Note: the PDK is modified. The flow below ran on ASAP7 with modified .lib files, in which the cells' delays, pin capacitances and power were randomly rescaled. The results are therefore not those of the original ASAP7. The other PDK files (.lef, .gds, wire RC) are unchanged.

File: src/rtl/if_fetch_stage.sv
// Instruction fetch stage: PC, credit-limited in-order word fetch, fetch FIFO and redirect flush.
// Optional performance counters are enabled by defining FETCH_PERF_CNT_EN.
module if_fetch_stage #(
  parameter logic [31:0] RESET_PC = 32'h0000_0000,
  parameter int          DEPTH    = 2
) (
  input  logic        clk,
  input  logic        rst_n,
  output logic        imem_req_valid,
  input  logic        imem_req_ready,
  output logic [0:31] imem_req_addr,
  input  logic        imem_rsp_valid,
  input  logic [0:31] imem_rsp_data,
  input  logic        redirect_valid,
  input  logic [0:31] redirect_pc,
  output logic        out_valid,
  input  logic        out_ready,
  output logic [0:63] out_bundle
`ifdef FETCH_PERF_CNT_EN
  ,
  output logic [0:31] perf_fetched,
  output logic [0:31] perf_dropped
`endif
);

  localparam int AW = (DEPTH > 1) ? $clog2(DEPTH) : 1;
  localparam int CW = AW + 1;
  localparam logic [CW-1:0] DEPTH_C = CW'(DEPTH);
  localparam logic [CW:0]   DEPTH_X = (CW+1)'(DEPTH);
  localparam logic [CW+1:0] DEPTH_W = (CW+2)'(DEPTH);
  localparam logic [AW-1:0] PTR_ONE = AW'(1'b1);

  logic [0:31]   r_pc;
  logic [CW-1:0] r_count;
  logic [CW-1:0] r_outstanding;
  logic [CW-1:0] r_drop;
  logic          r_out_valid;
  logic [0:63]   r_fifo [DEPTH];
  logic [0:31]   r_aq   [DEPTH];
  logic [AW-1:0] r_wr_ptr;
  logic [AW-1:0] r_rd_ptr;
  logic [AW-1:0] r_aq_wr;
  logic [AW-1:0] r_aq_rd;

  logic [CW+1:0] w_credit_sum;
  logic          w_req_valid;
  logic          w_issue;
  logic          w_push;
  logic          w_pop;
  logic          w_rsp_drop;
  logic [CW:0]   w_inflight;
  logic [CW:0]   w_drop_acc;
  logic [CW-1:0] w_count_nxt;
  logic [CW-1:0] w_outstanding_nxt;
  logic [CW-1:0] w_drop_nxt;

  // Every buffered word, live request and stale request holds one credit.
  assign w_credit_sum = (CW+2)'(r_count) + (CW+2)'(r_outstanding) + (CW+2)'(r_drop);
  assign w_req_valid  = rst_n & ~redirect_valid & (w_credit_sum < DEPTH_W);
  assign w_issue      = w_req_valid & imem_req_ready;
  assign w_rsp_drop   = imem_rsp_valid & (r_drop != {CW{1'b0}});
  assign w_push       = imem_rsp_valid & (r_drop == {CW{1'b0}}) & ~redirect_valid;
  assign w_pop        = r_out_valid & out_ready & ~redirect_valid;
  assign w_inflight   = (CW+1)'(r_drop) + (CW+1)'(r_outstanding);
  assign w_drop_acc   = w_inflight - (CW+1)'(imem_rsp_valid);

  // Next-state for the occupancy counters; a redirect turns all in-flight work into drops.
  always_comb begin
    w_count_nxt       = r_count;
    w_outstanding_nxt = r_outstanding;
    w_drop_nxt        = r_drop;
    if (redirect_valid) begin
      w_count_nxt       = {CW{1'b0}};
      w_outstanding_nxt = {CW{1'b0}};
      if (w_inflight == {(CW+1){1'b0}}) begin
        w_drop_nxt = {CW{1'b0}};
      end else if (w_drop_acc > DEPTH_X) begin
        w_drop_nxt = DEPTH_C;
      end else begin
        w_drop_nxt = CW'(w_drop_acc);
      end
    end else begin
      w_count_nxt       = r_count + CW'(w_push) - CW'(w_pop);
      w_outstanding_nxt = r_outstanding + CW'(w_issue) - CW'(w_push);
      w_drop_nxt        = r_drop - CW'(w_rsp_drop);
    end
  end

  // PC, address queue, fetch FIFO and counter registers.
  always_ff @(posedge clk) begin
    if (!rst_n) begin
      r_pc          <= RESET_PC;
      r_count       <= {CW{1'b0}};
      r_outstanding <= {CW{1'b0}};
      r_drop        <= {CW{1'b0}};
      r_out_valid   <= 1'b0;
      r_wr_ptr      <= {AW{1'b0}};
      r_rd_ptr      <= {AW{1'b0}};
      r_aq_wr       <= {AW{1'b0}};
      r_aq_rd       <= {AW{1'b0}};
      for (int i = 0; i < DEPTH; i++) begin
        r_fifo[i] <= 64'h0;
        r_aq[i]   <= 32'h0;
      end
    end else begin
      r_count       <= w_count_nxt;
      r_outstanding <= w_outstanding_nxt;
      r_drop        <= w_drop_nxt;
      r_out_valid   <= (w_count_nxt != {CW{1'b0}});
      if (redirect_valid) begin
        r_pc     <= redirect_pc & 32'hFFFF_FFFC;
        r_wr_ptr <= {AW{1'b0}};
        r_rd_ptr <= {AW{1'b0}};
        r_aq_wr  <= {AW{1'b0}};
        r_aq_rd  <= {AW{1'b0}};
      end else begin
        if (w_issue) begin
          r_pc          <= r_pc + 32'd4;
          r_aq[r_aq_wr] <= r_pc;
          r_aq_wr       <= r_aq_wr + PTR_ONE;
        end
        // Response pairs with the oldest live request address.
        if (w_push) begin
          r_fifo[r_wr_ptr] <= {r_aq[r_aq_rd] + 32'd4, imem_rsp_data};
          r_wr_ptr         <= r_wr_ptr + PTR_ONE;
          r_aq_rd          <= r_aq_rd + PTR_ONE;
        end
        if (w_pop) begin
          r_rd_ptr <= r_rd_ptr + PTR_ONE;
        end
      end
    end
  end

  assign imem_req_valid = w_req_valid;
  assign imem_req_addr  = r_pc;
  assign out_valid      = rst_n & r_out_valid;
  assign out_bundle     = rst_n ? r_fifo[r_rd_ptr] : 64'h0;

`ifdef FETCH_PERF_CNT_EN
  logic [0:31] r_perf_fetched;
  logic [0:31] r_perf_dropped;
  logic        w_rsp_discard;

  assign w_rsp_discard = imem_rsp_valid & (redirect_valid | (r_drop != {CW{1'b0}}));

  // Accepted pops, plus every discarded response and flushed FIFO entry.
  always_ff @(posedge clk) begin
    if (!rst_n) begin
      r_perf_fetched <= 32'h0;
      r_perf_dropped <= 32'h0;
    end else begin
      r_perf_fetched <= r_perf_fetched + 32'(w_pop);
      r_perf_dropped <= r_perf_dropped + 32'(w_rsp_discard)
                        + (redirect_valid ? 32'(r_count) : 32'h0);
    end
  end

  assign perf_fetched = r_perf_fetched;
  assign perf_dropped = r_perf_dropped;
`endif

  credit_bound_a: assert property (@(posedge clk) disable iff (!rst_n) w_credit_sum <= DEPTH_W);

endmodule

File: config.mk
export PLATFORM = asap7
export DESIGN_NAME = if_fetch_stage
export DESIGN_NICKNAME = d
export VERILOG_FILES = /design/src/rtl/if_fetch_stage.sv
export SDC_FILE = /design/constraint.sdc
export NUM_CORES = 1
export LEC_CHECK = 0
export BUFFER_PORTS_ARGS = -buffer_cell BUFx2_ASAP7_75t_R
export CAP_MARGIN = 0
export CORE_ASPECT_RATIO = 0.6
export CORE_MARGIN = 1
export CORE_UTILIZATION = 30
export CORNER = WC
export CTS_BUF_LIST = BUFx8_ASAP7_75t_R
export CTS_CLUSTER_DIAMETER = 8
export DETAILED_ROUTE_END_ITERATION = 12
export GPL_TIMING_DRIVEN = 0
export PLACE_DENSITY_LB_ADDON = 0.08
export SLEW_MARGIN = 20
export SYNTH_ARGS = -nofsm -noshare
export SYNTH_HDL_FRONTEND = slang
export SYNTH_SLANG_ARGS = --single-unit
export WC_NLDM_LIB_FILES = /design/modified/asap7sc7p5t_AO_RVT_SS_nldm_211120.lib /design/modified/asap7sc7p5t_INVBUF_RVT_SS_nldm_220122.lib /design/modified/asap7sc7p5t_OA_RVT_SS_nldm_211120.lib /design/modified/asap7sc7p5t_SIMPLE_RVT_SS_nldm_211120.lib /design/modified/asap7sc7p5t_SEQ_RVT_SS_nldm_220123.lib
File: constraint.sdc
# times in ps, capacitances in fF
create_clock -name clk -period 410 [get_ports clk]
set_input_delay 0 -clock clk [delete_from_list [all_inputs] [get_ports clk]]
set_output_delay 0 -clock clk [all_outputs]
set_load 0.5 [all_outputs]
File: asap7_excerpts/config.mk
# Excerpt of asap7/config.mk
# The design's config.mk overrides what is set with ?=.
export DONT_USE_CELLS          = *x1p*_ASAP7* *xp*_ASAP7*
export DONT_USE_CELLS          += SDF* ICG*
export IO_PLACER_H             ?= M4
export IO_PLACER_V             ?= M5
export MIN_ROUTING_LAYER       ?= M2
export MIN_CLK_ROUTING_LAYER   ?= M4
export MAX_ROUTING_LAYER       ?= M7
File: asap7_excerpts/tech.lef
# Excerpt of asap7/lef/asap7_tech_1x_201209.lef
LAYER M1
  TYPE ROUTING ;
  DIRECTION VERTICAL ;
  PITCH 0.036 ;
  WIDTH 0.018 ;
END M1
LAYER M2
  TYPE ROUTING ;
  DIRECTION HORIZONTAL ;
  WIDTH 0.018 ;
  PITCH 0.045 0.036 ;
END M2
LAYER M3
  TYPE ROUTING ;
  DIRECTION VERTICAL ;
  PITCH 0.036 ;
  WIDTH 0.018 ;
END M3
LAYER M4
  TYPE ROUTING ;
  DIRECTION HORIZONTAL ;
  PITCH 0.048 ;
  WIDTH 0.024 ;
END M4
LAYER M5
  TYPE ROUTING ;
  DIRECTION VERTICAL ;
  PITCH 0.048 ;
  WIDTH 0.024 ;
END M5
LAYER M6
  TYPE ROUTING ;
  DIRECTION HORIZONTAL ;
  PITCH 0.064 ;
  WIDTH 0.032 ;
END M6
LAYER M7
  TYPE ROUTING ;
  DIRECTION VERTICAL ;
  PITCH 0.064 ;
  WIDTH 0.032 ;
  TYPE ROUTING ;
  DIRECTION VERTICAL ;
END M7
# Excerpt of asap7/lef/asap7sc7p5t_28_R_1x_220121a.lef
SITE asap7sc7p5t
  CLASS CORE ;
  SIZE 0.054 BY 0.270 ;
END asap7sc7p5t
File: asap7_excerpts/setRC.tcl
# Excerpt of asap7/setRC.tcl
# Resistance in kohm and capacitance in fF, per um of wire. Final timing uses extracted values instead.
set_layer_rc -layer M2 -resistance 4.62311E-02 -capacitance 1.84542E-01
set_layer_rc -layer M3 -resistance 3.63251E-02 -capacitance 1.53955E-01
set_layer_rc -layer M4 -resistance 2.03083E-02 -capacitance 1.89434E-01
set_layer_rc -layer M5 -resistance 1.93005E-02 -capacitance 1.71593E-01
set_layer_rc -layer M6 -resistance 1.18619E-02 -capacitance 1.76146E-01
set_layer_rc -layer M7 -resistance 1.25311E-02 -capacitance 1.47030E-01
set_wire_rc -signal -resistance 3.23151E-02 -capacitance 1.73323E-01
set_wire_rc -clock -resistance 5.13971E-02 -capacitance 1.44549E-01
File: asap7_excerpts/modified/cells.lib
/* modified .lib: these are not the original PDK's values */
/* Excerpt of the modified library that the flow read. It holds, for a selection of cell families,
   the type with the most total area after synthesis of the first run. Some cells of the worst setup
   path after synthesis of the first run are included. Some of that path's arcs have their delay
   table, with only the index points near the path's slews and loads. Where several tables fit an
   arc's edges, the slowest sets its delay; tables that set no delay on this path are left out. The
   other tables are samples, cut to their first index points. Units and nominal conditions, the same
   in each file, are given once. Everything else is left out. */
/* /design/modified/asap7sc7p5t_AO_RVT_SS_nldm_211120.lib (modified) */
library (asap7sc7p5t_AO_RVT_SS_nldm_211120) {
  delay_model : table_lookup;
  capacitive_load_unit (1,ff);
  leakage_power_unit : "1pW";
  time_unit : "1ps";
  voltage_unit : "1V";
  input_threshold_pct_fall : 50;
  input_threshold_pct_rise : 50;
  nom_voltage : 0.63;
  output_threshold_pct_fall : 50;
  output_threshold_pct_rise : 50;
  slew_lower_threshold_pct_fall : 10;
  slew_lower_threshold_pct_rise : 10;
  slew_upper_threshold_pct_fall : 90;
  slew_upper_threshold_pct_rise : 90;
  lu_table_template (delay_template_7x7_x1) {
    variable_1 : input_net_transition;
    variable_2 : total_output_net_capacitance;
  }
  power_lut_template (power_template_7x7_x1) {
    variable_1 : input_transition_time;
    variable_2 : total_output_net_capacitance;
  }
  cell (AO21x1_ASAP7_75t_R) {
    area : 0.08748;
    leakage_power () {
      value : 4004.88;
    }
    pin (Y) {
      direction : output;
      function : "(A1 * A2) + (B)";
      max_capacitance : 46.08;
      internal_power () {
        related_pin : "B";
        when : "(!A1 * !A2)";
        rise_power (power_template_7x7_x1) {
          index_1 ("5, 10, 20");
          index_2 ("0.72, 1.44");
          values ( \
            "0.0858701, 0.088687", \
            "0.0833827, 0.0863087", \
            "0.0788094, 0.0813983" \
          );
        }
      }
    }
    pin (A1) {
      direction : input;
      capacitance : 0.488781;
      rise_capacitance : 0.488781;
      fall_capacitance : 0.481707;
    }
    pin (A2) {
      direction : input;
      capacitance : 0.501839;
      rise_capacitance : 0.501613;
      fall_capacitance : 0.501839;
    }
    pin (B) {
      direction : input;
      capacitance : 0.502684;
      rise_capacitance : 0.499074;
      fall_capacitance : 0.502684;
    }
  }
  cell (AO21x2_ASAP7_75t_R) {
    area : 0.10206;
    pin (Y) {
      direction : output;
      function : "(A1 * A2) + (B)";
      max_capacitance : 92.16;
      timing () {
        related_pin : "A2";
        timing_sense : positive_unate;
        timing_type : combinational;
        cell_rise (delay_template_7x7_x1) {
          index_1 ("20, 40, 80");
          index_2 ("1.44, 2.88");
          values ( \
            "30.3664, 35.4612", \
            "35.9843, 41.0564", \
            "44.6005, 49.8423" \
          );
        }
      }
    }
    pin (A1) {
      direction : input;
      capacitance : 0.489205;
      rise_capacitance : 0.489205;
      fall_capacitance : 0.482623;
    }
    pin (A2) {
      direction : input;
      capacitance : 0.503202;
      rise_capacitance : 0.503202;
      fall_capacitance : 0.503103;
    }
    pin (B) {
      direction : input;
      capacitance : 0.503774;
      rise_capacitance : 0.500207;
      fall_capacitance : 0.503774;
    }
  }
}
/* /design/modified/asap7sc7p5t_INVBUF_RVT_SS_nldm_220122.lib (modified) */
library (asap7sc7p5t_INVBUF_RVT_SS_nldm_211120) {
  lu_table_template (delay_template_7x7_x1) {
    variable_1 : input_net_transition;
    variable_2 : total_output_net_capacitance;
  }
  power_lut_template (power_template_7x7_x1) {
    variable_1 : input_transition_time;
    variable_2 : total_output_net_capacitance;
  }
  cell (BUFx2_ASAP7_75t_R) {
    area : 0.0729;
    leakage_power () {
      value : 2545.97;
    }
    pin (Y) {
      direction : output;
      function : "A";
      max_capacitance : 92.16;
      internal_power () {
        related_pin : "A";
        rise_power (power_template_7x7_x1) {
          index_1 ("5, 10");
          index_2 ("1.44, 2.88, 5.76");
          values ( \
            "0.130087, 0.136012, 0.140649", \
            "0.128289, 0.134016, 0.138702" \
          );
        }
      }
    }
    pin (A) {
      direction : input;
      capacitance : 0.460915;
      rise_capacitance : 0.460915;
      fall_capacitance : 0.460801;
    }
  }
  cell (BUFx3_ASAP7_75t_R) {
    area : 0.08748;
    pin (Y) {
      direction : output;
      function : "A";
      max_capacitance : 92.16;
      timing () {
        related_pin : "A";
        timing_sense : positive_unate;
        timing_type : combinational;
        cell_fall (delay_template_7x7_x1) {
          index_1 ("5, 10, 20, 40, 80");
          index_2 ("2.88, 5.76");
          values ( \
            "16.3491, 19.6339", \
            "17.2947, 20.5661", \
            "19.4163, 22.6956", \
            "23.4339, 26.7256", \
            "29.7659, 33.2018" \
          );
        }
      }
    }
    pin (A) {
      direction : input;
      capacitance : 0.534813;
      rise_capacitance : 0.534767;
      fall_capacitance : 0.534813;
    }
  }
  cell (INVx1_ASAP7_75t_R) {
    area : 0.04374;
    leakage_power () {
      value : 1371.89;
    }
    pin (Y) {
      direction : output;
      function : "!A";
      max_capacitance : 46.08;
      timing () {
        related_pin : "A";
        timing_sense : negative_unate;
        timing_type : combinational;
        cell_rise (delay_template_7x7_x1) {
          index_1 ("5, 10, 20");
          index_2 ("0.72, 1.44, 2.88");
          values ( \
            "6.7565, 9.94384, 16.2375", \
            "7.95974, 11.1691, 17.4699", \
            "10.3428, 13.6196, 19.9346" \
          );
        }
      }
    }
    pin (A) {
      direction : input;
      capacitance : 0.480376;
      rise_capacitance : 0.480376;
      fall_capacitance : 0.479833;
    }
  }
}
/* /design/modified/asap7sc7p5t_OA_RVT_SS_nldm_211120.lib (modified) */
library (asap7sc7p5t_OA_RVT_SS_nldm_211120) {
  lu_table_template (delay_template_7x7_x1) {
    variable_1 : input_net_transition;
    variable_2 : total_output_net_capacitance;
  }
  cell (OA211x2_ASAP7_75t_R) {
    area : 0.11664;
    leakage_power () {
      value : 5387.33;
    }
    pin (Y) {
      direction : output;
      function : "(A1 * B * C) + (A2 * B * C)";
      max_capacitance : 92.16;
      timing () {
        related_pin : "A1";
        timing_sense : positive_unate;
        timing_type : combinational;
        cell_rise (delay_template_7x7_x1) {
          index_1 ("5, 10");
          index_2 ("1.44, 2.88, 5.76");
          values ( \
            "27.6187, 32.3816, 40.3543", \
            "28.6316, 33.3828, 41.3652" \
          );
        }
      }
    }
    pin (A1) {
      direction : input;
      capacitance : 0.357489;
      rise_capacitance : 0.355543;
      fall_capacitance : 0.357489;
    }
    pin (A2) {
      direction : input;
      capacitance : 0.380308;
      rise_capacitance : 0.380308;
      fall_capacitance : 0.379953;
    }
    pin (B) {
      direction : input;
      capacitance : 0.288304;
      rise_capacitance : 0.288304;
      fall_capacitance : 0.284349;
    }
    pin (C) {
      direction : input;
      capacitance : 0.296373;
      rise_capacitance : 0.296373;
      fall_capacitance : 0.290933;
    }
  }
}
/* /design/modified/asap7sc7p5t_SIMPLE_RVT_SS_nldm_211120.lib (modified) */
library (asap7sc7p5t_SIMPLE_RVT_SS_nldm_211120) {
  lu_table_template (delay_template_7x7_x1) {
    variable_1 : input_net_transition;
    variable_2 : total_output_net_capacitance;
  }
  cell (AND3x1_ASAP7_75t_R) {
    area : 0.08748;
    leakage_power () {
      value : 3814.73;
    }
    pin (Y) {
      direction : output;
      function : "(A * B * C)";
      max_capacitance : 46.08;
      timing () {
        related_pin : "A";
        timing_sense : positive_unate;
        timing_type : combinational;
        cell_rise (delay_template_7x7_x1) {
          index_1 ("5, 10");
          index_2 ("0.72, 1.44");
          values ( \
            "23.625, 27.9227", \
            "24.5168, 28.7892" \
          );
        }
      }
    }
    pin (A) {
      direction : input;
      capacitance : 0.499288;
      rise_capacitance : 0.497812;
      fall_capacitance : 0.499288;
    }
    pin (B) {
      direction : input;
      capacitance : 0.465131;
      rise_capacitance : 0.465131;
      fall_capacitance : 0.456805;
    }
    pin (C) {
      direction : input;
      capacitance : 0.464412;
      rise_capacitance : 0.464412;
      fall_capacitance : 0.454478;
    }
  }
  cell (MAJx2_ASAP7_75t_R) {
    area : 0.13122;
    leakage_power () {
      value : 4035.98;
    }
    pin (Y) {
      direction : output;
      function : "(A * B) + (A * C) + (B * C)";
      max_capacitance : 92.16;
      timing () {
        related_pin : "A";
        timing_sense : positive_unate;
        timing_type : combinational;
        cell_rise (delay_template_7x7_x1) {
          index_1 ("5, 10, 20");
          index_2 ("1.44, 2.88, 5.76");
          values ( \
            "27.9048, 33.0876, 42.0626", \
            "29.2472, 34.4155, 43.4014", \
            "32.0606, 37.2176, 46.1864" \
          );
        }
      }
    }
    pin (A) {
      direction : input;
      capacitance : 0.394675;
      rise_capacitance : 0.394472;
      fall_capacitance : 0.394675;
    }
    pin (B) {
      direction : input;
      capacitance : 0.742823;
      rise_capacitance : 0.736859;
      fall_capacitance : 0.742823;
    }
    pin (C) {
      direction : input;
      capacitance : 0.626661;
      rise_capacitance : 0.626661;
      fall_capacitance : 0.625449;
    }
  }
  cell (NAND2x1_ASAP7_75t_R) {
    area : 0.08748;
    leakage_power () {
      value : 1183.08;
    }
    pin (Y) {
      direction : output;
      function : "(!A) + (!B)";
      max_capacitance : 46.08;
      timing () {
        related_pin : "A";
        timing_sense : negative_unate;
        timing_type : combinational;
        cell_rise (delay_template_7x7_x1) {
          index_1 ("5, 10");
          index_2 ("0.72, 1.44, 2.88");
          values ( \
            "13.1337, 17.2982, 25.4518", \
            "14.5763, 18.7766, 26.964" \
          );
        }
      }
    }
    pin (A) {
      direction : input;
      capacitance : 0.767666;
      rise_capacitance : 0.767666;
      fall_capacitance : 0.740709;
    }
    pin (B) {
      direction : input;
      capacitance : 0.767289;
      rise_capacitance : 0.767212;
      fall_capacitance : 0.767289;
    }
  }
  cell (NOR2x1_ASAP7_75t_R) {
    area : 0.08748;
    leakage_power () {
      value : 2475.13;
    }
    pin (Y) {
      direction : output;
      function : "(!A * !B)";
      max_capacitance : 46.08;
      timing () {
        related_pin : "B";
        timing_sense : negative_unate;
        timing_type : combinational;
        cell_rise (delay_template_7x7_x1) {
          index_1 ("20, 40");
          index_2 ("0.72, 1.44, 2.88");
          values ( \
            "10.8991, 14.0231, 20.2099", \
            "13.5255, 17.7289, 24.3938" \
          );
        }
      }
    }
    pin (A) {
      direction : input;
      capacitance : 0.921401;
      rise_capacitance : 0.89483;
      fall_capacitance : 0.921401;
    }
    pin (B) {
      direction : input;
      capacitance : 0.936541;
      rise_capacitance : 0.936541;
      fall_capacitance : 0.934852;
    }
  }
  cell (OR3x1_ASAP7_75t_R) {
    area : 0.08748;
    leakage_power () {
      value : 1394.02;
    }
    pin (Y) {
      direction : output;
      function : "(A) + (B) + (C)";
      max_capacitance : 46.08;
    }
    pin (A) {
      direction : input;
      capacitance : 0.373442;
      rise_capacitance : 0.373442;
      fall_capacitance : 0.372939;
    }
    pin (B) {
      direction : input;
      capacitance : 0.347414;
      rise_capacitance : 0.34293;
      fall_capacitance : 0.347414;
    }
    pin (C) {
      direction : input;
      capacitance : 0.347768;
      rise_capacitance : 0.341693;
      fall_capacitance : 0.347768;
    }
  }
  cell (OR4x1_ASAP7_75t_R) {
    area : 0.10206;
    pin (Y) {
      direction : output;
      function : "(A) + (B) + (C) + (D)";
      max_capacitance : 46.08;
      timing () {
        related_pin : "A";
        timing_sense : positive_unate;
        timing_type : combinational;
        cell_fall (delay_template_7x7_x1) {
          index_1 ("10, 20, 40");
          index_2 ("2.88, 5.76");
          values ( \
            "59.0303, 73.7306", \
            "60.5264, 75.265", \
            "64.785, 79.501" \
          );
        }
      }
    }
    pin (A) {
      direction : input;
      capacitance : 0.376712;
      rise_capacitance : 0.376712;
      fall_capacitance : 0.374796;
    }
    pin (B) {
      direction : input;
      capacitance : 0.346718;
      rise_capacitance : 0.342367;
      fall_capacitance : 0.346718;
    }
    pin (C) {
      direction : input;
      capacitance : 0.34398;
      rise_capacitance : 0.338604;
      fall_capacitance : 0.34398;
    }
    pin (D) {
      direction : input;
      capacitance : 0.356963;
      rise_capacitance : 0.350398;
      fall_capacitance : 0.356963;
    }
  }
  cell (TIELOx1_ASAP7_75t_R) {
    area : 0.04374;
    leakage_power () {
      value : 3.96841;
    }
    pin (L) {
      direction : output;
      function : "0";
    }
  }
  cell (XNOR2x1_ASAP7_75t_R) {
    area : 0.17496;
    pin (Y) {
      direction : output;
      function : "(A * B) + (!A * !B)";
      max_capacitance : 46.08;
      timing () {
        related_pin : "B";
        timing_sense : positive_unate;
        timing_type : combinational;
        when : "A";
        cell_rise (delay_template_7x7_x1) {
          index_1 ("10, 20");
          index_2 ("0.72, 1.44");
          values ( \
            "30.9251, 34.3657", \
            "33.6035, 37.0423" \
          );
        }
      }
    }
    pin (A) {
      direction : input;
      capacitance : 1.14234;
      rise_capacitance : 1.13254;
      fall_capacitance : 1.14234;
    }
    pin (B) {
      direction : input;
      capacitance : 1.14957;
      rise_capacitance : 1.14485;
      fall_capacitance : 1.14957;
    }
  }
  cell (XNOR2x2_ASAP7_75t_R) {
    area : 0.16038;
    leakage_power () {
      value : 4034.35;
    }
    pin (Y) {
      direction : output;
      function : "(A * B) + (!A * !B)";
      max_capacitance : 92.16;
    }
    pin (A) {
      direction : input;
      capacitance : 0.739797;
      rise_capacitance : 0.739129;
      fall_capacitance : 0.739797;
    }
    pin (B) {
      direction : input;
      capacitance : 0.704209;
      rise_capacitance : 0.704209;
      fall_capacitance : 0.634391;
    }
  }
}
/* /design/modified/asap7sc7p5t_SEQ_RVT_SS_nldm_220123.lib (modified) */
library (asap7sc7p5t_SEQ_RVT_SS_nldm_220123) {
  lu_table_template (delay_template_7x7) {
    variable_1 : input_net_transition;
    variable_2 : total_output_net_capacitance;
  }
  power_lut_template (passive_power_template_7x1) {
    variable_1 : input_transition_time;
  }
  cell (DFFHQNx1_ASAP7_75t_R) {
    area : 0.2916;
    leakage_power () {
      value : 3746.41;
    }
    pin (QN) {
      direction : output;
      function : "IQN";
      max_capacitance : 46.08;
      timing () {
        related_pin : "CLK";
        timing_sense : non_unate;
        timing_type : rising_edge;
        cell_fall (delay_template_7x7) {
          index_1 ("5, 10");
          index_2 ("2.88, 5.76");
          values ( \
            "70.4569, 85.3078", \
            "71.8779, 86.7329" \
          );
        }
      }
    }
    pin (CLK) {
      direction : input;
      capacitance : 0.375176;
      rise_capacitance : 0.375116;
      fall_capacitance : 0.375176;
      internal_power () {
        when : "(!D * !QN)";
        fall_power (passive_power_template_7x1) {
          index_1 ("5, 10, 20");
          values ( \
            "0.270781, 0.269519, 0.267061" \
          );
        }
      }
    }
    pin (D) {
      direction : input;
      capacitance : 0.44077;
      rise_capacitance : 0.44077;
      fall_capacitance : 0.435672;
    }
    ff (IQN,IQNN) {
      clocked_on : "CLK";
      next_state : "!D";
    }
  }
}
(results with the modified .lib)
# --- Word level (Yosys, flattened, before mapping) ---
# Memories as Yosys holds them, arrays and structs flattened. A register that Yosys moved wholly into a read port is not among the register bits.
# Cells that the tools add are included.
word_totals:
  reg_bits: 43
  ram_bits: 192
  inputBits: 70
  output_inout_bits: 98
  wordCells: 74
  n_memories: 2
memory_table:
  columns: ["memory", "words", "word_bits", "rd", "rd_clocked_by_memory_dff", "write_ports", "line_no", "text"]
  rows:
  - ["r_fifo", 2, 64, 1, 1, 2, "38", "logic [0:63] r_fifo [DEPTH];"]
  - ["r_aq", 2, 32, 1, 1, 2, "39", "logic [0:31] r_aq [DEPTH];"]
op_classes:
  addsub: 15
  magnitude_cmp: 2
  muxes: 26
  bitwise_logic: 11
  reduce_logical: 8
op_table:
  columns: ["op", "count"]
  rows:
  - ["$mux W64", 2]
  - ["$mux W32", 3]
  - ["$add A32 B3 Y32 const B", 2]
  - ["$reduce_or A64 Y1", 1]
  - ["$reduce_or A32 Y1", 1]
  - ["$mux W1", 17]
  - ["$and A1 B1 Y1", 9]
  - ["$mux W2", 4]
  - ["$add A2 B2 Y3", 2]
  - ["$reduce_bool A2 Y1", 3]
  - ["$sub A2 B1 Y2", 3]
  - ["$add A1 B1 Y1 const B", 4]
  - ["$add A2 B1 Y2", 2]
  - ["$add A3 B2 Y4", 1]
  - ["$lt A4 B2 Y1 const B", 1]
  - ["$gt A3 B2 Y1 const B", 1]
  - ["$logic_not A3 Y1", 1]
  - ["$sub A3 B1 Y3", 1]
  - ["$logic_not A2 Y1", 1]
  - ["$not A1 Y1", 2]
  - ["$reduce_or A2 Y1", 1]

# --- Logic depth before layout (Yosys ltp) ---
# Gate-level depths: netlist of the first run.
logic_depth:
  depth_word: 11
  ltp_mapped: 11
  ltp_nobuf: 7

# --- Least setup slack after synthesis of the first run ---
# OpenSTA, ideal clock, no wires.
synth_timing:
  path_type: "register to register"
  from: "reg r_pc, in the netlist imem_req_addr[27]"
  to: "reg r_pc, in the netlist imem_req_addr[0]"
  setup_ps: 21.5
  arrival_ps: 442.4
  required_time_ps: 388.5
  setup_slack_ps: -54.0
  path_stages_with_launch: 10
  n_path_buf: 2
  cell_sequence: "DFFHQNx1 -> OR4x1 -> BUFx3 -> OR5x1 -> BUFx3 -> OR4x1 -> OR5x1 -> NOR2x1 -> XNOR2x1 -> AO21x2"
synth_via:
  elab_chain_cells: 3
synth_lines:
  columns: ["element", "line_no", "text"]
  rows:
  - ["start, declared", "33", "logic [0:31] r_pc;"]
  - ["start signal, assigned", "111", "r_pc <= redirect_pc & 32'hFFFF_FFFC;"]
  - ["start signal, assigned", "118", "r_pc <= r_pc + 32'd4;"]
  - ["$add A32 B3 Y32", "118", null]
  - ["$mux W32", "117", "if (w_issue) begin"]
  - ["$mux W32", "110", "if (redirect_valid) begin"]
# Every way passes these cells. The select of a mux whose other input is x is not followed.
# A chain may end at the register's enable or synchronous reset.

# --- Worst setup path in the final report of the first run ---
layout_timing:
  from: "reg r_pc, in the netlist imem_req_addr[26]"
  to: "reg r_pc, in the netlist imem_req_addr[0]"
# The elaborated chain is that of the path after synthesis.

# --- Use of the excerpt's cells after synthesis of the first run ---
synth_cell_usage:
  columns: ["cell", "count", "area_um2"]
  rows:
  - ["DFFHQNx1", 227, 66.193]
  - ["BUFx2", 201, 14.653]
  - ["AO21x1", 109, 9.535]
  - ["AND3x1", 92, 8.048]
  - ["INVx1", 179, 7.829]
  - ["OA211x2", 66, 7.698]
  - ["OR3x1", 87, 7.611]
  - ["NAND2x1", 81, 7.086]
  - ["XNOR2x2", 20, 3.208]
  - ["NOR2x1", 36, 3.149]
  - ["OR4x1", 11, 1.123]
  - ["BUFx3", 3, 0.262]
  - ["XNOR2x1", 1, 0.175]
  - ["MAJx2", 1, 0.131]
  - ["AO21x2", 1, 0.102]
  - ["TIELOx1", 1, 0.044]
  - ["types not in the excerpt (19)", 314, 36.319]
  - ["total", 1430, 173.167]

# --- Cell delays on the worst setup path before layout of the first run ---
# OpenSTA, ideal clock, no wires.
synth_path_start:
  path_type: "register to register"
  launch_clock_arrival_ps: 0.0
synth_path_arcs:
  columns: ["cell", "pins", "edges", "in_slew_ps", "fanout", "output_load_fF", "arc_delay_ps", "out_arrival_ps"]
  rows:
  - ["DFFHQNx1", "CLK to QN", "rise to fall", 0.0, 6, 3.34, 71.4, 71.4]
  - ["OR4x1", "C to Y", "fall to fall", 46.2, 1, 0.53, 54.1, 125.6]
  - ["BUFx3", "A to Y", "fall to fall", 18.2, 7, 3.30, 19.5, 145.1]
  - ["OR5x1", "E to Y", "fall to fall", 10.8, 1, 0.53, 61.7, 206.8]
  - ["BUFx3", "A to Y", "fall to fall", 21.2, 8, 4.40, 21.4, 228.2]
  - ["OR4x1", "A to Y", "fall to fall", 12.9, 8, 3.08, 60.5, 288.6]
  - ["OR5x1", "E to Y", "fall to fall", 40.5, 3, 1.92, 77.1, 365.8]
  - ["NOR2x1", "B to Y", "fall to rise", 34.4, 1, 1.14, 15.1, 380.9]
  - ["XNOR2x1", "B to Y", "rise to rise", 19.2, 1, 0.50, 32.4, 413.2]
  - ["AO21x2", "A2 to Y", "rise to rise", 28.4, 1, 0.44, 29.2, 442.4]
synth_capture:
  arrival_ps: 442.4
  required_time_ps: 388.5
  setup_slack_ps: -54.0

(results with the modified .lib)
==> run_results.csv, run 1 <==
group,metric,value,unit
yosys,syn_inst,1430,
clock_network,cts_htree_levels,1,
floorplan,io_pins,168,
floorplan,core-area,568.1,um^2
grt,grt_first_pass_wirelength,7466,um
power_and_ir_drop,pwr-share-seq,36.2,%
timing,period_minus_slack,431.6,ps
grt,grt-busiest-layer,"M2",
power_and_ir_drop,swShare,27.82,%
yosys,yosysMostFrequentCell,"DFFHQNx1",
yosys,synthTopCellsByCount,"DFFHQNx1, BUFx2, INVx1, AO21x1, AND3x1",
power_and_ir_drop,p_leak,5066,nW
floorplan,dieArea,680.5,um^2
floorplan,placement_rows,68,
power_and_ir_drop,comb_power_share,17.4,%
timing,finalCritPeriodShare,105.3,%
yosys,ys_warn_count,1,
floorplan,die_h,20.61,um
worst_hold_path,holdCritPathClass,"in2reg",
grt,grt_use_m2,23.81,%
critical_path,crit_required,460,ps
timing,grt_setup_unrepaired,"yes",
critical_path,end_kind,"register",
grt,use_m3,15.43,%
placed_design,dp_hpwl,3701,um
placed_design,placed_area,189.9,um^2
detailed_routing,dr_total_vias,14460,
timing,relSlewSlack,71.42,%
detailed_routing,drt-total-wl,5054,um
power_and_ir_drop,vdd_drop_max,0.001828,V
run_status,run_status,"finished, violations left",
yosys,synth_seq_cells,227,
clock_network,cts_buffers,30,
critical_path,crit_arrival,482,ps
detailed_routing,final_antenna_net_count,0,
timing,fin_ws,-21.59,ps
clock_network,cts.sinks,227,
timing,worst_pin_slew,91.44,ps
detailed_routing,vias_per_cell,7.079,
final_layout,drive_above_1_share,45.78,%
power_and_ir_drop,power_frac_clock,46.4,%
final_layout,stdcell_area,215.2,um^2
run_status,violations,"negative setup slack",
detailed_routing,drc_errors,0,
grt,grtUsageTotal,8.778,%
timing,hold_viol,0,
final_layout,fillers,2986,
final_layout,n_antenna_cell,0,
run,max-cap-violations,0,
detailed_routing,drt_iter0_markers,233,
grt,use_m4,1.822,%
grt,grt_max_degree,15,
timing,finClkSkew,4.548,ps
yosys,ys.flop_type,"DFFHQNx1",
detailed_routing,wl_per_cell,2.474,um
timing,fmax,2317,MHz
yosys,synth.distinct_cells,35,
power_and_ir_drop,internal-power,668.7,uW
critical_path,crit_fanout,7,
floorplan,initial_utilization,30.48,%
detailed_routing,dr.pass1.iters,4,
yosys,synth.cell_area,173.2,um^2
grt,overflow,0,
final_layout,area_growth,24.30,%
clock_network,clock_path_buffers,3,
timing,setup_viol,7,
final_layout,register_area,66.19,um^2
yosys,syn_area_per_cell,0.1211,um^2
critical_path,rrSetupSlack,-22,ps
final_layout,fin_nets,1920,
yosys,synth_seq_area_share,38.23,%
clock_network,cts.clk_slew.worst_paths,13,ps
final_layout,multi_input_area,84.24,um^2
timing,slew_violations,0,
clock_network,insertion_delay,66,ps
critical_path,critPathLaunchType,"register",
yosys,async_flop_share,0,%
yosys,synth_top_area_share,38.23,%
critical_path,critPathKind,"reg2reg",
yosys,yosysTopAreaCell,"DFFHQNx1",
placed_design,numPortBuffers,159,
floorplan,chipWidth,33.02,um
clock_network,root_buffer,"BUFx8",
clock_network,cts_tree,"done",
placed_design,dp_worst_setup_slack,-72.05,ps
placed_design,gp_congestion,0.5662,
power_and_ir_drop,switchingPower,259.7,uW
power_and_ir_drop,p_per_area,4337,nW/um^2
yosys,synth_area_leaders,"DFFHQNx1, BUFx2, AO21x1, AO22x1, AND3x1",
grt,grt_pass1_vias,13470,
[critical path, cell delays in order, from the launching register on]
cell      delay (ps)
DFFHQNx1          61
OR4x1             53
BUFx3             21
OR5x1             52
BUFx3             19
OR4x1             44
BUFx3             20
OR5x1             64
NOR2x1            16
XNOR2x1           33
AO21x2            30
[cell type report]
| type | instances | area share [%] |
|---|---|---|
| Buffer | 198 | 6.875 |
| Clock buffer | 41 | 3.333 |
| Clock inverter | 13 | 0.3048 |
| Inverter | 179 | 3.665 |
| Multi-Input combinational cell | 818 | 39.14 |
| Sequential cell | 227 | 30.75 |
| Tap cell | 171 | 2.317 |
| Tie cell | 4 | 0.08128 |
| Timing Repair Buffer | 392 | 13.53 |
[worst paths after layout]
kind | to | depth (start not counted) | startpoint
hold reg to reg | r_fifo[0][36] | 1 | r_fifo[0][36]
hold / removal | r_fifo[0][10] | 5 | imem_rsp_data[21]
setup reg to reg | imem_req_addr[0] | 10 | imem_req_addr[26]
setup / recovery | imem_req_addr[0] | 10 | imem_req_addr[26]
[logic make-up after synthesis]
family                   Yosys count  share of synthesized area [%]
AND/OR/NAND/NOR                  396                          20.38
buffers and inverters            384                          13.22
AO/OA/AOI/OAI                    382                          24.45
flip-flops                       227                          38.23
XOR/XNOR                          39                          3.620
adder cells (fa/ha/maj)            1                        0.07578
other                              1                        0.02526
[per-layer routing]
metal  routed length (um)  up-vias
M1                      -     5574
M2                   2432     7979
M3                   2140      702
M4                    291      207
M5                    190        0
M6                      0        0
M7                      0        -
[registers in the layout, summed over array words and instances (netlist names), named ones only]
signal and flops:
r_fifo 124, r_aq_rd 1, r_count 2, r_aq 60
r_aq_wr 1, r_drop 2, r_rd_ptr 1, r_outstanding 2
r_wr_ptr 1, r_out_valid 1, imem_req_addr 30
[cell usage in the layout, fill, tap and decap left out, types with 20 or more instances in the layout]
| cell type | n |
|---|---|
| AND2x2 | 55 |
| AND3x1 | 92 |
| AO21x1 | 105 |
| AO22x1 | 66 |
| AO32x1 | 23 |
| BUFx2 | 551 |
| BUFx3 | 35 |
| BUFx8 | 41 |
| DFFHQNx1 | 227 |
| INVx1 | 186 |
| NAND2x1 | 81 |
| NOR2x1 | 36 |
| OA211x2 | 66 |
| OA21x2 | 32 |
| OAI21x1 | 64 |
| OR3x1 | 87 |
| XNOR2x2 | 20 |
[power groups by stage]
stage / logic, mW / clock network, mW / registers, mW
after global routing: 0.172 / 0.460 / 0.339
after global placement: 0.137 / 0 / 0.346
after floorplan: 0.0970 / 0 / 0.343
after CTS: 0.160 / 0.440 / 0.338
final: 0.162 / 0.433 / 0.338
after detailed placement: 0.137 / 0 / 0.345
[metrics by stage]
stage | instances | total power [mW] | TNS [ps] | utilization, % | hold WS, ps
3_5_place_dp | 1763 | 0.4825 | -676.7 | 33.43 | 28.45
3_3_place_gp | 1763 | 0.4827 | -720.5 | 33.43 | 27.94
2_1_floorplan | 1433 | 0.4398 | -165.5 | - | 12.16
5_1_grt | 2043 | 0.9706 | -162.1 | 37.89 | 0.1429
6_report | 2043 | 0.9335 | -77.04 | 37.89 | 4.195
4_1_cts | 2032 | 0.9384 | -149.4 | 37.67 | 0.2113
[repair_timing]
action,in CTS,in global routing
setup endpoints to repair,23,23
setup buffers,19,11
hold buffers,199,4
endpoints found under the hold margin,96,4
resized for setup,13,10
pin swaps,15,20
Power figures use the tool's default switching activity.
==> inputs of run 2 (changes only) <==
- CELL_PAD_IN_SITES_DETAIL_PLACEMENT: unset -> 1
- CELL_PAD_IN_SITES_GLOBAL_PLACEMENT: unset -> 1
- CTS_BUF_LIST: BUFx8_ASAP7_75t_R -> unset
(results with the modified .lib)
==> run_results.csv, run 2 (synthesis gave the netlist of run 1 again) <==
group,metric,value,unit
run_status,run_status,"finished, violations left",
run_status,violations,"negative setup slack",
floorplan,die_h,20.61,um
timing,period_minus_slack,448.2,ps
detailed_routing,dr.pass1.iters,4,
timing,grt_setup_unrepaired,"yes",
power_and_ir_drop,switchingPower,286.2,uW
detailed_routing,wl_per_cell,2.607,um
detailed_routing,drc_errors,0,
timing,slew_violations,0,
placed_design,dp_hpwl,3886,um
detailed_routing,m3WireLength,2266,um
grt,use_m4,1.555,%
power_and_ir_drop,swShare,29.95,%
placed_design,dp_worst_setup_slack,-77.03,ps
clock_network,cts_buffers,18,
timing,fin_ws,-38.18,ps
critical_path,end_kind,"register",
critical_path,critPathKind,"reg2reg",
power_and_ir_drop,pwr-share-seq,35.4,%
detailed_routing,vias_per_cell,7.082,
detailed_routing,final_antenna_net_count,0,
final_layout,final_common_cell,"BUFx2",
placed_design,numPortBuffers,159,
critical_path,crit_fanout,7,
timing,relSlewSlack,72.88,%
power_and_ir_drop,power_frac_clock,47.4,%
critical_path,crit_required,468,ps
timing,fmax,2231,MHz
clock_network,insertion_delay,67,ps
final_layout,fin_cells,2036,
grt,overflow,0,
timing,finClkSkew,7.580,ps
power_and_ir_drop,p_per_area,4395,nW/um^2
detailed_routing,drt_iter0_markers,269,
detailed_routing,drt-total-wl,5308,um
power_and_ir_drop,comb_power_share,17.3,%
placed_design,gp_congestion,0.5615,
clock_network,clock_path_buffers,3,
floorplan,placement_rows,68,
floorplan,dieArea,680.5,um^2
power_and_ir_drop,power,955.8,uW
critical_path,critPathLaunchType,"register",
clock_network,cts_htree_levels,1,
timing,setup_viol,11,
detailed_routing,m2Wirelength,2639,um
timing,finalCritPeriodShare,109.3,%
worst_hold_path,holdCritPathClass,"in2reg",
timing,hold_viol,0,
power_and_ir_drop,vdd_drop_max,0.002223,V
timing,worst_pin_slew,86.80,ps
clock_network,cts_tree,"done",
final_layout,regMostFlops,"r_fifo",
grt,grt_first_pass_wirelength,7803,um
placed_design,dp.cells,1763,
grt,grtUsageTotal,9.190,%
grt,grt_pass1_vias,13820,
final_layout,area_growth,25.60,%
critical_path,crit_arrival,506,ps
final_layout,n_antenna_cell,0,
grt,use_m3,16.65,%
grt,grt-busiest-layer,"M2",
power_and_ir_drop,p_leak,5161,nW
critical_path,rrSetupSlack,-38,ps
floorplan,io_pins,168,
final_layout,final_cell_mix,"BUFx2, DFFHQNx1, INVx1",
final_layout,largest_reg_flops,124,
clock_network,root_buffer,"BUFx8",
final_layout,fin_nets,1923,
run,max-cap-violations,0,
detailed_routing,route.m4.wl,237,um
grt,grt_use_m2,24.97,%
final_layout,drive_above_1_share,46.27,%
timing,setup-tns-final,-257.6,ps
floorplan,initial_utilization,30.48,%
power_and_ir_drop,internal-power,664.4,uW
clock_network,cts.clk_slew.worst_paths,13,ps
timing,hold_ws,3.659,ps
floorplan,chipWidth,33.02,um
detailed_routing,dr_total_vias,14420,
clock_network,cts.sinks,227,
grt,grt_max_degree,23,
floorplan,core-area,568.1,um^2
run 2: cell count changes in the layout (fill, tap and decap cells not counted), sizes merged:
cell,change
BUF,-4
CKINVDC,+5
INV,-8
run 2: metal layers:
| metal | vias up | share of wire [%] |
|---|---|---|
| M1 | 5569 | - |
| M2 | 8114 | 50 |
| M3 | 553 | 43 |
| M4 | 183 | 4.5 |
| M5 | 0 | 3.1 |
| M6 | 0 | 0 |
| M7 | - | 0 |
run 2: stage by stage:
stage                     utilization [%]  cell area, um^2
after floorplan                         -            173.3
after global placement              33.43            189.9
after detailed placement            33.43            189.9
after CTS                           37.86            215.1
after global routing                38.28            217.5
final                               38.28            217.5
run 2: worst max-delay path, stage by stage (launching register included):
cell,delay [ps]
DFFHQNx1,61
OR4x1,54
BUFx3,21
OR5x1,51
BUFx3,18
OR4x2,71
BUFx3,22
OR4x1,59
AO21x1,32
AND2x2,21
OA21x2,25
run 2: final cells by class:
cell class	count	area [um^2]
clock inverter	10	2.216
sequential	227	66.19
tap	171	4.986
multi-input combinational	818	84.51
inverter	179	7.932
timing repair buffer	409	30.57
tie	4	0.1750
buffer	196	14.80
clock buffer	22	6.109
fill	3594	350.6
run 2: path summary, 6_finish.rpt:
path | startpoint | to | cells after the start
max | imem_req_addr[26] | imem_req_addr[2] | 10
min | imem_rsp_data[14] | r_fifo[0][17] | 5
max reg2reg | imem_req_addr[26] | imem_req_addr[2] | 10
min reg2reg | r_fifo[0][36] | r_fifo[0][36] | 1
run 2: repair_timing:
action	4_1_cts	5_1_grt
hold endpoints to repair	97	2
resized for setup	16	23
endpoints found under the setup margin	26	32
hold buffers	208	2
pin swaps	25	31
cloned	0	0
setup buffers	21	22
run 2: power by group through the flow:
stage	Clock (mW)	Combinational [mW]	Sequential, mW
final	0.453	0.165	0.338
after global routing	0.478	0.175	0.339
after CTS	0.460	0.163	0.339
after detailed placement	0	0.138	0.345
after global placement	0	0.138	0.345
after floorplan	0	0.0970	0.343
==> inputs of run 3 (changes only) <==
- BUFFER_PORTS_ARGS: -buffer_cell BUFx2_ASAP7_75t_R -> unset
- DONT_BUFFER_PORTS: unset -> 1
(results with the modified .lib)
==> run_results.csv, run 3 (synthesis gave the netlist of run 1 again) <==
group,metric,value,unit
final_layout,largest_reg_flops,124,
timing,period_minus_slack,456.8,ps
worst_hold_path,holdCritPathClass,"in2reg",
grt,overflow,0,
detailed_routing,vias_per_cell,7.302,
critical_path,slowest_stage,"OR4x2",
detailed_routing,m2Wirelength,2607,um
detailed_routing,m3WireLength,2292,um
timing,worst_pin_slew,89.09,ps
critical_path,cpPeakStageDelay,73,ps
final_layout,fin_nets,1840,
clock_network,cts_buffers,19,
timing,finClkSkew,7.592,ps
placed_design,dp_hpwl,3826,um
critical_path,crit_required,468,ps
clock_network,clock_path_buffers,3,
grt,grt_pass1_vias,13280,
detailed_routing,drc_errors,0,
floorplan,chipWidth,33.02,um
timing,slew_violations,0,
detailed_routing,drt_iter0_markers,259,
timing,grt_setup_unrepaired,"yes",
grt,grt_first_pass_wirelength,7689,um
detailed_routing,final_antenna_net_count,0,
timing,setup_viol,12,
floorplan,io_pins,168,
clock_network,insertion_delay,67,ps
final_layout,regMostFlops,"r_fifo",
clock_network,cts.clk_slew.worst_paths,12,ps
timing,finalCritPeriodShare,111.4,%
clock_network,root_buffer,"BUFx8",
final_layout,final_common_cell,"BUFx2",
critical_path,crit_arrival,515,ps
floorplan,die_h,20.61,um
critical_path,end_kind,"register",
detailed_routing,routed.top_layer,"M5",
timing,fmax,2189,MHz
final_layout,drive_above_1_share,43.83,%
critical_path,cpMostUsedCell,"BUFx3",
critical_path,critPathKind,"reg2reg",
detailed_routing,drt-total-wl,5352,um
run_status,violations,"negative setup slack",
timing,relSlewSlack,72.16,%
power_and_ir_drop,p_leak,4991,nW
run_status,run_status,"finished, violations left",
placed_design,gp_congestion,0.5599,
final_layout,area_growth,22.29,%
detailed_routing,dr.pass1.iters,4,
power_and_ir_drop,p_per_area,4524,nW/um^2
floorplan,core-area,568.1,um^2
grt,grtUsageTotal,9.133,%
placed_design,dp_worst_setup_slack,-78.51,ps
power_and_ir_drop,vdd_drop_max,0.001810,V
grt,grt_max_degree,21,
clock_network,cts_tree,"done",
placed_design,numPortBuffers,0,
timing,hold_viol,0,
critical_path,crit_fanout,8,
detailed_routing,wl_per_cell,2.740,um
final_layout,fillers,3563,
detailed_routing,dr_total_vias,14260,
timing,setup-tns-final,-336.4,ps
final_layout,n_antenna_cell,0,
floorplan,dieArea,680.5,um^2
timing,fin_ws,-46.84,ps
floorplan,initial_utilization,30.48,%
floorplan,placement_rows,68,
clock_network,cts_htree_levels,1,
final_layout,final_cell_mix,"BUFx2, DFFHQNx1, INVx1",
run,max-cap-violations,0,
critical_path,path_cells,"OR4x1 > BUFx3 > OR5x1 > BUFx3 > OR4x2 > OR5x1 > AO21x1 > AND2x2 > OA21x2 > BUFx3",
critical_path,critPathLaunchType,"register",
clock_network,cts.sinks,227,
detailed_routing,route.m4.wl,280,um
-- run 3: area by class of cell --
type,instances,area [um^2],area share [%]
inverter,179,7.917,3.739
buffer,195,14.78,6.982
tap,171,4.986,2.355
clock inverter,9,2.070,0.9777
timing repair buffer,326,24.77,11.70
clock buffer,24,6.415,3.029
tie,4,0.1750,0.08262
sequential,227,66.19,31.26
multi-input combinational,818,84.45,39.88
-- run 3: power by group --
group,switching [mW],total [mW],internal [mW],leakage [nW]
Sequential,0.0107,0.339,0.327,696
Combinational,0.0742,0.159,0.0812,4070
Clock,0.199,0.460,0.260,225
Total,0.284,0.958,0.669,4990
-- run 3: critical path, delay by kind of cell, from the launching register on --
| kind | cells | cell delay, ps |
|---|---|---|
| compound gates | 2 | 59 |
| simple gates | 5 | 270 |
| flops | 1 | 64 |
| buf+inv | 3 | 52 |
-- run 3: path summary, 6_finish.rpt --
path                     start                 to  slack, ps  depth (start not counted)
max reg2reg  imem_req_addr[26]   imem_req_addr[1]        -47                         10
min            redirect_pc[18]  imem_req_addr[18]          5                          5
max          imem_req_addr[26]   imem_req_addr[1]        -47                         10
min reg2reg      r_fifo[0][36]      r_fifo[0][36]         57                          1
-- run 3: timing repair --
action                                  4_1_cts  5_1_grt
hold buffers                                281       10
endpoints found under the hold margin       100        8
setup buffers                                15       21
endpoints found under the setup margin       26       45
cloned                                        0        2
pin swaps                                    15       38
resized for setup                            12       32
-- run 3: per-stage QoR --
step / cells / utilization, % / total power [mW] / hold slack (ps) / instance area [um^2]
3_3_place_gp: 1604 / 31.39 / 0.4658 / 12.35 / 178.3
5_1_grt: 1953 / 37.28 / 0.9925 / 1.406 / 211.8
3_5_place_dp: 1604 / 31.39 / 0.4660 / 12.52 / 178.3
4_1_cts: 1931 / 36.74 / 0.9611 / 0.5846 / 208.7
6_report: 1953 / 37.28 / 0.9580 / 4.869 / 211.8
2_1_floorplan: 1433 / - / 0.4398 / 12.16 / 173.3
-- run 3: per-layer routing --
layer / vias to the layer above / GRT usage (%)
M1: 5403 / -
M6: 0 / 0
M2: 8063 / 24.57
M5: 0 / 1.750
M4: 181 / 1.702
M3: 614 / 16.62
M7: - / 0
